## src/rtl/stream_rr_arbiter.sv

```systemverilog
// Round-robin N-to-1 valid/ready stream arbiter, zero-latency, feeding a spill register.
// Define STREAM_RR_ARBITER_LOCK_EN to hold a stalled grant until its handshake.
module stream_rr_arbiter #(
    parameter int NumInp    = 4,
    parameter int DataWidth = 32,
    localparam int IdxWidth = (NumInp > 1) ? $clog2(NumInp) : 1
) (
    input  logic                          clk_i,
    input  logic                          rst_ni,
    input  logic [NumInp-1:0]             inp_valid_i,
    output logic [NumInp-1:0]             inp_ready_o,
    input  logic [NumInp*DataWidth-1:0]   inp_data_i,
    output logic                          oup_valid_o,
    input  logic                          oup_ready_i,
    output logic [DataWidth-1:0]          oup_data_o,
    output logic [IdxWidth-1:0]           oup_idx_o
);

    logic [IdxWidth-1:0] rr_q, rr_d;
    logic [IdxWidth-1:0] scan_idx;
    logic [IdxWidth-1:0] winner;
    logic                any_valid;

    // Scan from the far end of the priority order back toward rr_q so the
    // last hit is the first requester at or after the pointer.
    always_comb begin
        logic [IdxWidth:0] pos;
        pos      = '0;
        scan_idx = rr_q;
        for (int i = NumInp - 1; i >= 0; i--) begin
            pos = {1'b0, rr_q} + (IdxWidth + 1)'(i);
            if (pos >= (IdxWidth + 1)'(NumInp)) begin
                pos = pos - (IdxWidth + 1)'(NumInp);
            end
            if (inp_valid_i[pos[IdxWidth-1:0]]) begin
                scan_idx = pos[IdxWidth-1:0];
            end
        end
    end

    assign any_valid = |inp_valid_i;

`ifdef STREAM_RR_ARBITER_LOCK_EN
    logic                lock_q, lock_d;
    logic [IdxWidth-1:0] lock_idx_q, lock_idx_d;

    always_comb begin
        winner      = scan_idx;
        oup_valid_o = any_valid;
        if (lock_q) begin
            winner      = lock_idx_q;
            oup_valid_o = inp_valid_i[lock_idx_q];
        end
    end
`else
    always_comb begin
        winner      = scan_idx;
        oup_valid_o = any_valid;
    end
`endif

    always_comb begin
        oup_data_o  = '0;
        inp_ready_o = '0;
        for (int k = 0; k < NumInp; k++) begin
            if (IdxWidth'(k) == winner) begin
                oup_data_o     = inp_data_i[k*DataWidth +: DataWidth];
                inp_ready_o[k] = oup_valid_o && oup_ready_i;
            end
        end
    end

    assign oup_idx_o = winner;

    always_comb begin
        rr_d = rr_q;
        if (oup_valid_o && oup_ready_i) begin
            rr_d = (winner == IdxWidth'(NumInp - 1)) ? '0 : winner + 1'b1;
        end
    end

`ifdef STREAM_RR_ARBITER_LOCK_EN
    always_comb begin
        lock_d     = lock_q;
        lock_idx_d = lock_idx_q;
        if (oup_valid_o && oup_ready_i) begin
            lock_d = 1'b0;
        end else if (oup_valid_o) begin
            lock_d     = 1'b1;
            lock_idx_d = winner;
        end
    end

    always_ff @(posedge clk_i or negedge rst_ni) begin
        if (!rst_ni) begin
            rr_q       <= '0;
            lock_q     <= 1'b0;
            lock_idx_q <= '0;
        end else begin
            rr_q       <= rr_d;
            lock_q     <= lock_d;
            lock_idx_q <= lock_idx_d;
        end
    end
`else
    always_ff @(posedge clk_i or negedge rst_ni) begin
        if (!rst_ni) begin
            rr_q <= '0;
        end else begin
            rr_q <= rr_d;
        end
    end
`endif

endmodule
```

## config.mk

```make
export PLATFORM = ihp-sg13g2
export DESIGN_NAME = stream_rr_arbiter
export DESIGN_NICKNAME = d
export VERILOG_FILES = /design/src/rtl/stream_rr_arbiter.sv
export SDC_FILE = /design/constraint.sdc
export NUM_CORES = 1
export LEC_CHECK = 0
export BUFFER_PORTS_ARGS = -buffer_cell sg13g2_buf_4
export CORE_MARGIN = 20
export CORE_UTILIZATION = 25
export CTS_CLUSTER_SIZE = 8
export DETAILED_ROUTE_END_ITERATION = 8
export MAX_ROUTING_LAYER = Metal4
export PLACE_DENSITY = 0.61
export SYNTH_ARGS = -nofsm -noshare
export SYNTH_HDL_FRONTEND = slang
export SYNTH_SLANG_ARGS = --single-unit
```

## constraint.sdc

```tcl
create_clock -name clk_i -period 1 [get_ports clk_i]
set_clock_uncertainty 0.1 [all_clocks]
set_input_delay 0.1 -clock clk_i [delete_from_list [all_inputs] [get_ports clk_i]]
set_output_delay 0.1 -clock clk_i [all_outputs]
set_load 0.01 [all_outputs]
```

==> results_dict.tcl, run 1 <==
set metrics [dict create \
    status "finished with violations" \
    violations "negative setup slack" \
    reg2reg_to "rr_q[0]" \
    finalCritPeriodShare_pct 148.1 \
    dp_hpwl_mm 13.84 \
    slew-limit-headroom_pct 93.15 \
    crit_type "reg2out" \
    clock_tree.root_cell "buf_4" \
    synthCells 316 \
    fp.dieArea_mm2 0.02657 \
    ctsHtreeMaxLevel 1 \
    startpoint_type "flip-flop" \
    syn_area_mm2 0.003783 \
    area_delta_synth_final_pct 94.58 \
    cp.arrival_ps 1280 \
    peakVddDrop_mv 8.863 \
    cts_sinks 2 \
    yosys_warnings 1 \
    clock_latency_ps 160 \
    synth_top_cell_by_area "buf_8" \
    maxCapViolations 0 \
    clk_pin_slew_ps 30 \
    timing.rr.start "rr_q[0]" \
    grt-ovfl-total 0 \
    start_util_pct 26.38 \
    place.gp.congestion 0.7423 \
    clk_path_buf_depth 2 \
    drc_errors 0 \
    die_width_um 163.0 \
    power.density_mw_per_mm2 836.4 \
    end_kind "output port" \
    critPathMaxFanout 8 \
    cts_buffers 3 \
    timing.hold.ws_ps 16.47 \
    fin_crit_ps 1481 \
    row_count 31 \
    cts_tree "built" \
    largestRegisters "rr_q x2" \
    die_h_um 163.0 \
    yosys-top-cells-area "buf_8 22%, and3_1 21%, o21ai_1 17%" \
    clock.fmax_mhz 675.4 \
    antenna_found_initial 0 \
    worst_pin_slew_ps 171.8 \
    antenna_cells 0 \
    viasPerCell 5.758 \
    first_pass_iters 4 \
    wl_per_cell_um 28.28 \
    holdBufCountCts 0 \
    top_register "rr_q" \
    layout-drive-gt1-share_pct 51.50 \
    drv_fanout 0 \
    ys_ff_latch 2 \
    coreArea_mm2 0.01434 \
    vias 3253 \
    rsz0062_at_grt "true" \
    synth_top_area_share_pct 22.45 \
    nNetsFinal 701 \
    synth_top_cells_by_count "72 x o21ai_1, 67 x a21oi_1, 64 x and3_1, 36 x buf_8, 34 x a22oi_1" \
    pre_cts_slack_ps -472.8 \
    ys_types 24 \
    finalHoldViolCount 0 \
    grt_pass1_vias 3354 \
    drt-initial-drc-count 234 \
    portBuffers 173 \
    dpl-instance-area_mm2 0.006748 \
    drv_slew 0 \
    grt_pass1_wl_mm 23.53 \
    power.leakage_nw 517.4 \
    syn-num-nets 451 \
    required_ps 800 \
    ys_seq_area_share_pct 2.591 \
    io_pins 174 \
    synthMostInstantiatedCell "o21ai_1" \
    wl_mm 15.98 \
    synth_flop_cell "dfrbpq_1" \
    finalSetupViolations 40 \
    largest_reg_flops 2 \
    hold_class "in2async" \
    rrSetupSlack_ps -310 \
    setup_slack_ps -480.6 \
    antenna_left 0 \
    grt_use_total_pct 10.75 \
    avgSynthCellArea_um2 11.97 \
    grt_max_degree 9 \
    tap_cells 0 \
    final_area_mm2 0.007361 \
    ff2ff_path_depth 8 \
    num-fill-cells 865 \
]
worst max path at each step:
| stage | from | end | slack [ps] | cells after the start |
|---|---|---|---|---|
| floorplan | rr_q[0] | oup_data_o[10] | -110 | 7 |
| global placement | inp_valid_i[0] | oup_data_o[14] | -370 | 10 |
| detailed placement | inp_valid_i[3] | oup_data_o[30] | -470 | 11 |
| CTS | rr_q[0] | inp_ready_o[1] | -480 | 8 |
| global route | rr_q[1] | oup_data_o[6] | -560 | 9 |
| finish | rr_q[1] | oup_data_o[6] | -480 | 9 |
critical path, cell delays in order (launching register included):
cell and delay, ps:
dfrbpq_2 230, or3_2 120, nand4_1 120, and2_2 120, buf_8 90, inv_8 40, buf_4 120, a21oi_2 40
a22oi_1 110, buf_4 130
per-stage QoR:
| step | setup TNS (ps) | instances | utilization [%] | power [mW] |
|---|---|---|---|---|
| 2_1_floorplan | -3616 | 316 | - | 3.247 |
| 3_3_place_gp | -12910 | 548 | 46.95 | 5.198 |
| 3_5_place_dp | -14750 | 550 | 47.05 | 5.287 |
| 4_1_cts | -17580 | 564 | 49.37 | 5.799 |
| 5_1_grt | -20240 | 565 | 51.32 | 6.591 |
| 6_report | -17020 | 565 | 51.32 | 6.157 |
cells in the final DEF (no fill, tap or decap):
| cell | Yosys | final |
|---|---|---|
| inv_1 | 4 | 3 |
| o21ai_1 | 72 | 72 |
| nor3_2 | 0 | 5 |
| buf_4 | 3 | 188 |
| mux2_1 | 1 | 1 |
| a21oi_2 | 0 | 19 |
| dfrbpq_2 | 0 | 2 |
| and2_2 | 0 | 1 |
| nor2b_2 | 1 | 2 |
| nand2b_2 | 0 | 1 |
| inv_8 | 0 | 1 |
| and2_1 | 2 | 1 |
| buf_8 | 36 | 45 |
| buf_1 | 0 | 38 |
| a21o_1 | 1 | 1 |
| nand2_2 | 1 | 3 |
| nor2_1 | 2 | 2 |
| inv_4 | 0 | 1 |
| nand2_1 | 3 | 1 |
| nand3b_1 | 1 | 1 |
| nand2b_1 | 6 | 5 |
| buf_16 | 0 | 2 |
| nand4_1 | 1 | 1 |
| or2_1 | 2 | 2 |
| a21oi_1 | 67 | 48 |
| and3_1 | 64 | 64 |
| a22oi_1 | 34 | 34 |
| buf_2 | 5 | 20 |
| or3_2 | 1 | 1 |
metal layers:
metal / up-vias / wire length (um) / GRT usage [%]
Metal5: - / 0 / -
Metal3: 70 / 6536 / 11.21
Metal2: 1486 / 9067 / 20.78
Metal4: 0 / 374 / 0.1209
Metal1: 1697 / - / -
logic make-up (layout without fill, tap and decap cells):
group,Yosys count,count (layout),synth area share [%]
flops,2,2,2.591
buf+inv,49,298,25.57
simple gates,90,90,27.92
compound gates,174,174,43.43
mux,1,1,0.4798
power by group:
part           switching [mW]  internal, mW  total [mW]
Combinational            2.48          3.30        5.78
Sequential             0.0449         0.170       0.215
Clock                  0.0420         0.120       0.162
area by class of cell:
class                      instances  area (um2)  area share (%)
timing repair buffer             289        4287           58.25
multi-input combinational        265        2876           39.07
sequential                         2       101.6           1.380
clock buffer                       4       50.80          0.6902
inverter                           5       45.36          0.6162
repair_timing:
action                                  in CTS  in global routing
endpoints found under the setup margin      40                 41
setup buffers                               10                  1
endpoints found under the hold margin        0                  0
pin swaps                                   11                 28
resized for setup                           28                 43
cloned                                       0                  0
Power figures use the tool's default switching activity.
==> run 2: changes to the inputs <==
- CORE_UTILIZATION: 25 -> 42
- CTS_BUF_LIST: not set -> sg13g2_buf_8
- GPL_ROUTABILITY_DRIVEN: not set -> 0
- PLACE_DENSITY: 0.61 -> 0.9
==> results_dict.tcl, run 2 (same netlist as run 1, synthesis figures left out) <==
set metrics [dict create \
    clk_path_buf_depth 2 \
    clock.fmax_mhz 676.1 \
    slew-limit-headroom_pct 93.95 \
    drc_errors 0 \
    largest_reg_flops 2 \
    hold_class "in2async" \
    dp.cells 561 \
    rrSetupSlack_ps -320 \
    wl_metal4_mm 1.383 \
    power.density_mw_per_mm2 899.1 \
    rsz0062_at_grt "true" \
    num-fill-cells 235 \
    grt-ovfl-total 0 \
    worst_pin_slew_ps 151.7 \
    finalCritPeriodShare_pct 147.9 \
    route.metal3.wl_mm 7.153 \
    crit_type "reg2out" \
    viasPerCell 6.384 \
    drv_fanout 0 \
    grt_pass1_vias 3375 \
    dp_hpwl_mm 13.66 \
    cp.arrival_ps 1280 \
    status "finished with violations" \
    required_ps 800 \
    wl_per_cell_um 30.72 \
    ff2ff_path_depth 8 \
    worstSetupEndpoint "oup_data_o[11]" \
    wl_mm 17.82 \
    violations "negative setup slack" \
    reg2reg_to "rr_q[0]" \
    finalHoldViolCount 0 \
    drt-initial-drc-count 372 \
    antenna_cells 0 \
    layout-drive-gt1-share_pct 51.38 \
    tap_cells 0 \
    cts_tree "built" \
    die_h_um 134.9 \
    row_count 24 \
    holdBufCountCts 0 \
    first_pass_iters 5 \
    final_common_cell "buf_4" \
    antenna_left 0 \
    startpoint_type "flip-flop" \
    die_width_um 134.9 \
    total_power_mw 6.967 \
    area_delta_synth_final_pct 104.8 \
    final_cell_mix "182 x buf_4, 72 x o21ai_1, 64 x and3_1, 49 x buf_1, 45 x a21oi_1" \
    peakVddDrop_mv 11.26 \
    cp-startpoint "rr_q[0]" \
    portBuffers 173 \
    nNetsFinal 716 \
    finalSetupViolations 39 \
    largestRegisters "rr_q x2" \
    drv_slew 0 \
    ctsHtreeMaxLevel 1 \
    coreArea_mm2 0.008578 \
    cts_sinks 2 \
    cts_buffers 3 \
    multi_input_area_mm2 0.002892 \
    critPathMaxFanout 7 \
    top_register "rr_q" \
    fp.dieArea_mm2 0.01820 \
    grt_use_total_pct 16.46 \
    setup_slack_ps -479.2 \
    clock_tree.root_cell "buf_8" \
    finalNonFillerCells 580 \
    dpl-instance-area_mm2 0.006824 \
    power.leakage_nw 173.8 \
    metal2_length_mm 9.282 \
    fin_crit_ps 1479 \
    start_util_pct 44.10 \
    clock_latency_ps 120 \
    end_kind "output port" \
    timing.hold.ws_ps 60.37 \
    vias 3703 \
    clk_pin_slew_ps 20 \
    grt_pass1_wl_mm 24.03 \
    maxCapViolations 0 \
    final_area_mm2 0.007749 \
    antenna_found_initial 0 \
    timing.rr.start "rr_q[1]" \
    io_pins 174 \
    seqCellArea_um2 101.6 \
    grt_max_degree 9 \
]
[run 2: cell types whose count changed in the layout (fill, tap and decap cells not counted), sizes merged]
cell  delta
inv      +1
buf     +14
[run 2: cell type report]
| cell class | instances | share of cell area (%) |
|---|---|---|
| clock buffers | 3 | 0.9131 |
| clock inverters | 1 | 0.07024 |
| inverters | 5 | 0.8897 |
| multi-input cells | 265 | 37.32 |
| flip-flops and latches | 2 | 1.311 |
| repair buffers | 304 | 59.49 |
[run 2: how the worst min path moves through the flow]
stage | slack [ps] | start | cells after the start | end
2_1_floorplan | 100 | rst_ni | 0 | rr_q[1]
3_3_place_gp | 180 | rst_ni | 1 | rr_q[0]
3_5_place_dp | 180 | rst_ni | 1 | rr_q[0]
4_1_cts | 60 | rst_ni | 1 | rr_q[1]
5_1_grt | 60 | rst_ni | 1 | rr_q[1]
6_report | 60 | rst_ni | 1 | rr_q[1]
[run 2: what timing repair did]
| item | in CTS | in global routing |
|---|---|---|
| setup endpoints to repair | 40 | 40 |
| setup buffers | 9 | 10 |
| pin swaps | 33 | 35 |
| resized for setup | 33 | 63 |
[run 2: routing by layer]
layer | track usage (%) | up-vias | part of all wire [%]
Metal2 | 32.46 | 1725 | 52
Metal3 | 16.72 | 251 | 40
Metal1 | - | 1727 | -
Metal5 | - | - | 0
Metal4 | 0.1054 | 0 | 7.8
[run 2: critical path: stages (launching register included)]
cell and delay (ps):
dfrbpq_2 190, nand2b_1 100, nand2b_2 140, buf_2 100
nand2_2 70, buf_4 110, buf_8 80, buf_16 70
o21ai_1 70, a22oi_1 110, buf_4 130
[run 2: power by group]
group,internal [mW],switching (mW)
combinational,3.73,2.76
sequential,0.170,0.0370
clock,0.222,0.0488
[run 2: stage by stage]
step,setup slack [ps],utilization [%],setup TNS (ps)
final,-479.2,90.33,-15710
after global routing,-540.8,90.33,-18590
after CTS,-426.4,84.20,-14750
after detailed placement,-346.3,79.55,-11740
after global placement,-283.2,79.55,-9441
after floorplan,-113.0,-,-3616
==> run 3: changes to the inputs <==
- CORE_UTILIZATION: 42 -> 46
- PLACE_DENSITY: 0.9 -> 0.93
- clock period: 1 -> 1.5 ns (I/O delays scaled with it)
==> results_dict.tcl, run 3 (same netlist as run 1, synthesis figures left out) <==
set metrics [dict create \
    coreArea_mm2 0.007845 \
    p_sw_share_pct 44.52 \
    area_delta_synth_final_pct 82.16 \
    cts_tree "built" \
    first_pass_iters 5 \
    final_common_cell "buf_4" \
    dp.cells 521 \
    largestRegisters "rr_q x2" \
    end_kind "output port" \
    hold_class "in2async" \
    final_cell_mix "189 x buf_4, 72 x o21ai_1, 64 x and3_1, 42 x a21oi_1, 34 x a22oi_1" \
    antenna_cells 0 \
    grt_pass1_vias 3207 \
    crit_type "reg2out" \
    tap_cells 0 \
    cpMaxStageDelayCell "dfrbpq_2" \
    cts_buffers 3 \
    final_area_mm2 0.006891 \
    pre_cts_slack_ps -10.71 \
    p_switching_mw 1.779 \
    clock.fmax_mhz 623.2 \
    top_register "rr_q" \
    wl_per_cell_um 32.21 \
    vias 3527 \
    drv_fanout 0 \
    fin_crit_ps 1605 \
    cp.arrival_ps 1350 \
    power.density_mw_per_mm2 579.9 \
    finalHoldViolCount 0 \
    grt_max_degree 9 \
    power.leakage_nw 158.7 \
    cp_common_cell "buf_4" \
    nNetsFinal 671 \
    rrSetupSlack_ps 50 \
    wl_mm 17.20 \
    drv_slew 0 \
    violations "negative setup slack" \
    crit_chain "nor2b_2, o21ai_1, buf_4, buf_8, and3_1, a21oi_1, a22oi_1, buf_4" \
    worst_pin_slew_ps 250.8 \
    clock_latency_ps 120 \
    status "finished with violations" \
    power.share.sequential_pct 3.6 \
    clk_path_buf_depth 2 \
    io_pins 174 \
    portBuffers 173 \
    final_util_pct 87.84 \
    row_count 23 \
    dp_hpwl_mm 12.80 \
    finalCritPeriodShare_pct 107.0 \
    layout-drive-gt1-share_pct 52.81 \
    cts_sinks 2 \
    grt_use_total_pct 16.09 \
    internal_power_mw 2.217 \
    die_width_um 130.7 \
    holdBufCountCts 0 \
    drc_errors 0 \
    start_util_pct 48.22 \
    slew-limit-headroom_pct 90.00 \
    critPathMaxFanout 8 \
    antenna_left 0 \
    peakVddDrop_mv 10.38 \
    antenna_found_initial 0 \
    max_stage_delay_ps 210 \
    finalNonFillerCells 534 \
    grt_pass1_wl_mm 22.59 \
    ff2ff_path_depth 10 \
    fp.dieArea_mm2 0.01708 \
    largest_reg_flops 2 \
    viasPerCell 6.605 \
    ctsHtreeMaxLevel 1 \
    clock_tree.root_cell "buf_8" \
    finalSetupViolations 37 \
    reg2reg_to "rr_q[0]" \
    clk_pin_slew_ps 20 \
    drt-initial-drc-count 320 \
    pwr-share-comb_pct 91.9 \
    setup_slack_ps -104.7 \
    rsz0062_at_grt "true" \
    clkPwrFrac_pct 4.4 \
    num-fill-cells 249 \
    die_h_um 130.7 \
    startpoint_type "flip-flop" \
    required_ps 1250 \
    timing.rr.start "rr_q[0]" \
    maxCapViolations 0 \
    grt-ovfl-total 0 \
    dpl-instance-area_mm2 0.006013 \
]
## run 3: worst max-delay path by stage
stage,from,end,depth (start not counted)
2_1_floorplan,rr_q[0],oup_data_o[10],7
3_3_place_gp,inp_valid_i[3],oup_data_o[13],10
3_5_place_dp,inp_valid_i[3],oup_data_o[16],10
4_1_cts,rr_q[0],oup_data_o[8],9
5_1_grt,rr_q[0],oup_data_o[20],9
6_report,rr_q[0],oup_data_o[29],8
## run 3: worst max-delay path, delay by kind of cell, from the launching register on
kind	cells	cell delay, ps
flip-flops	1	210
buffers and inverters	3	440
AND/OR/NAND/NOR	2	190
AO/OA/AOI/OAI	3	400
## run 3: per-stage QoR
stage	total power, mW	TNS (ps)	hold WS (ps)
6_report	3.996	-1982	109.9
5_1_grt	4.217	-3714	108.2
4_1_cts	3.337	-50.34	108.0
3_5_place_dp	2.980	-28.25	228.5
3_3_place_gp	2.891	0	225.5
2_1_floorplan	2.119	0	147.0
## run 3: power groups by stage
stage                     Sequential, mW  Combinational, mW  Clock [mW]
final                              0.145               3.67       0.177
after global routing               0.147               3.89       0.180
after CTS                          0.140               3.02       0.178
after detailed placement           0.134               2.85           0
after global placement             0.133               2.76           0
after floorplan                    0.125               1.99           0
## run 3: layer usage
metal / vias to the layer above / track usage, % / wire length (um)
Metal5: - / - / 0
Metal4: 0 / 0.2194 / 1498
Metal1: 1633 / - / -
Metal3: 250 / 17.05 / 7071
Metal2: 1644 / 30.69 / 8629
## run 3: final cells by class
type                    instances  area [um2]  share of cell area [%]
inverters                       5       41.73                  0.6056
repair buffers                259        3779                   54.84
flip-flops and latches          2       101.6                   1.474
multi-input cells             265        2898                   42.05
clock buffers                   3       70.76                   1.027
## run 3: repair_timing
item	CTS	global route
endpoints found under the setup margin	36	37
setup buffers	6	4
gates resized for setup	44	86
pin swaps	7	52
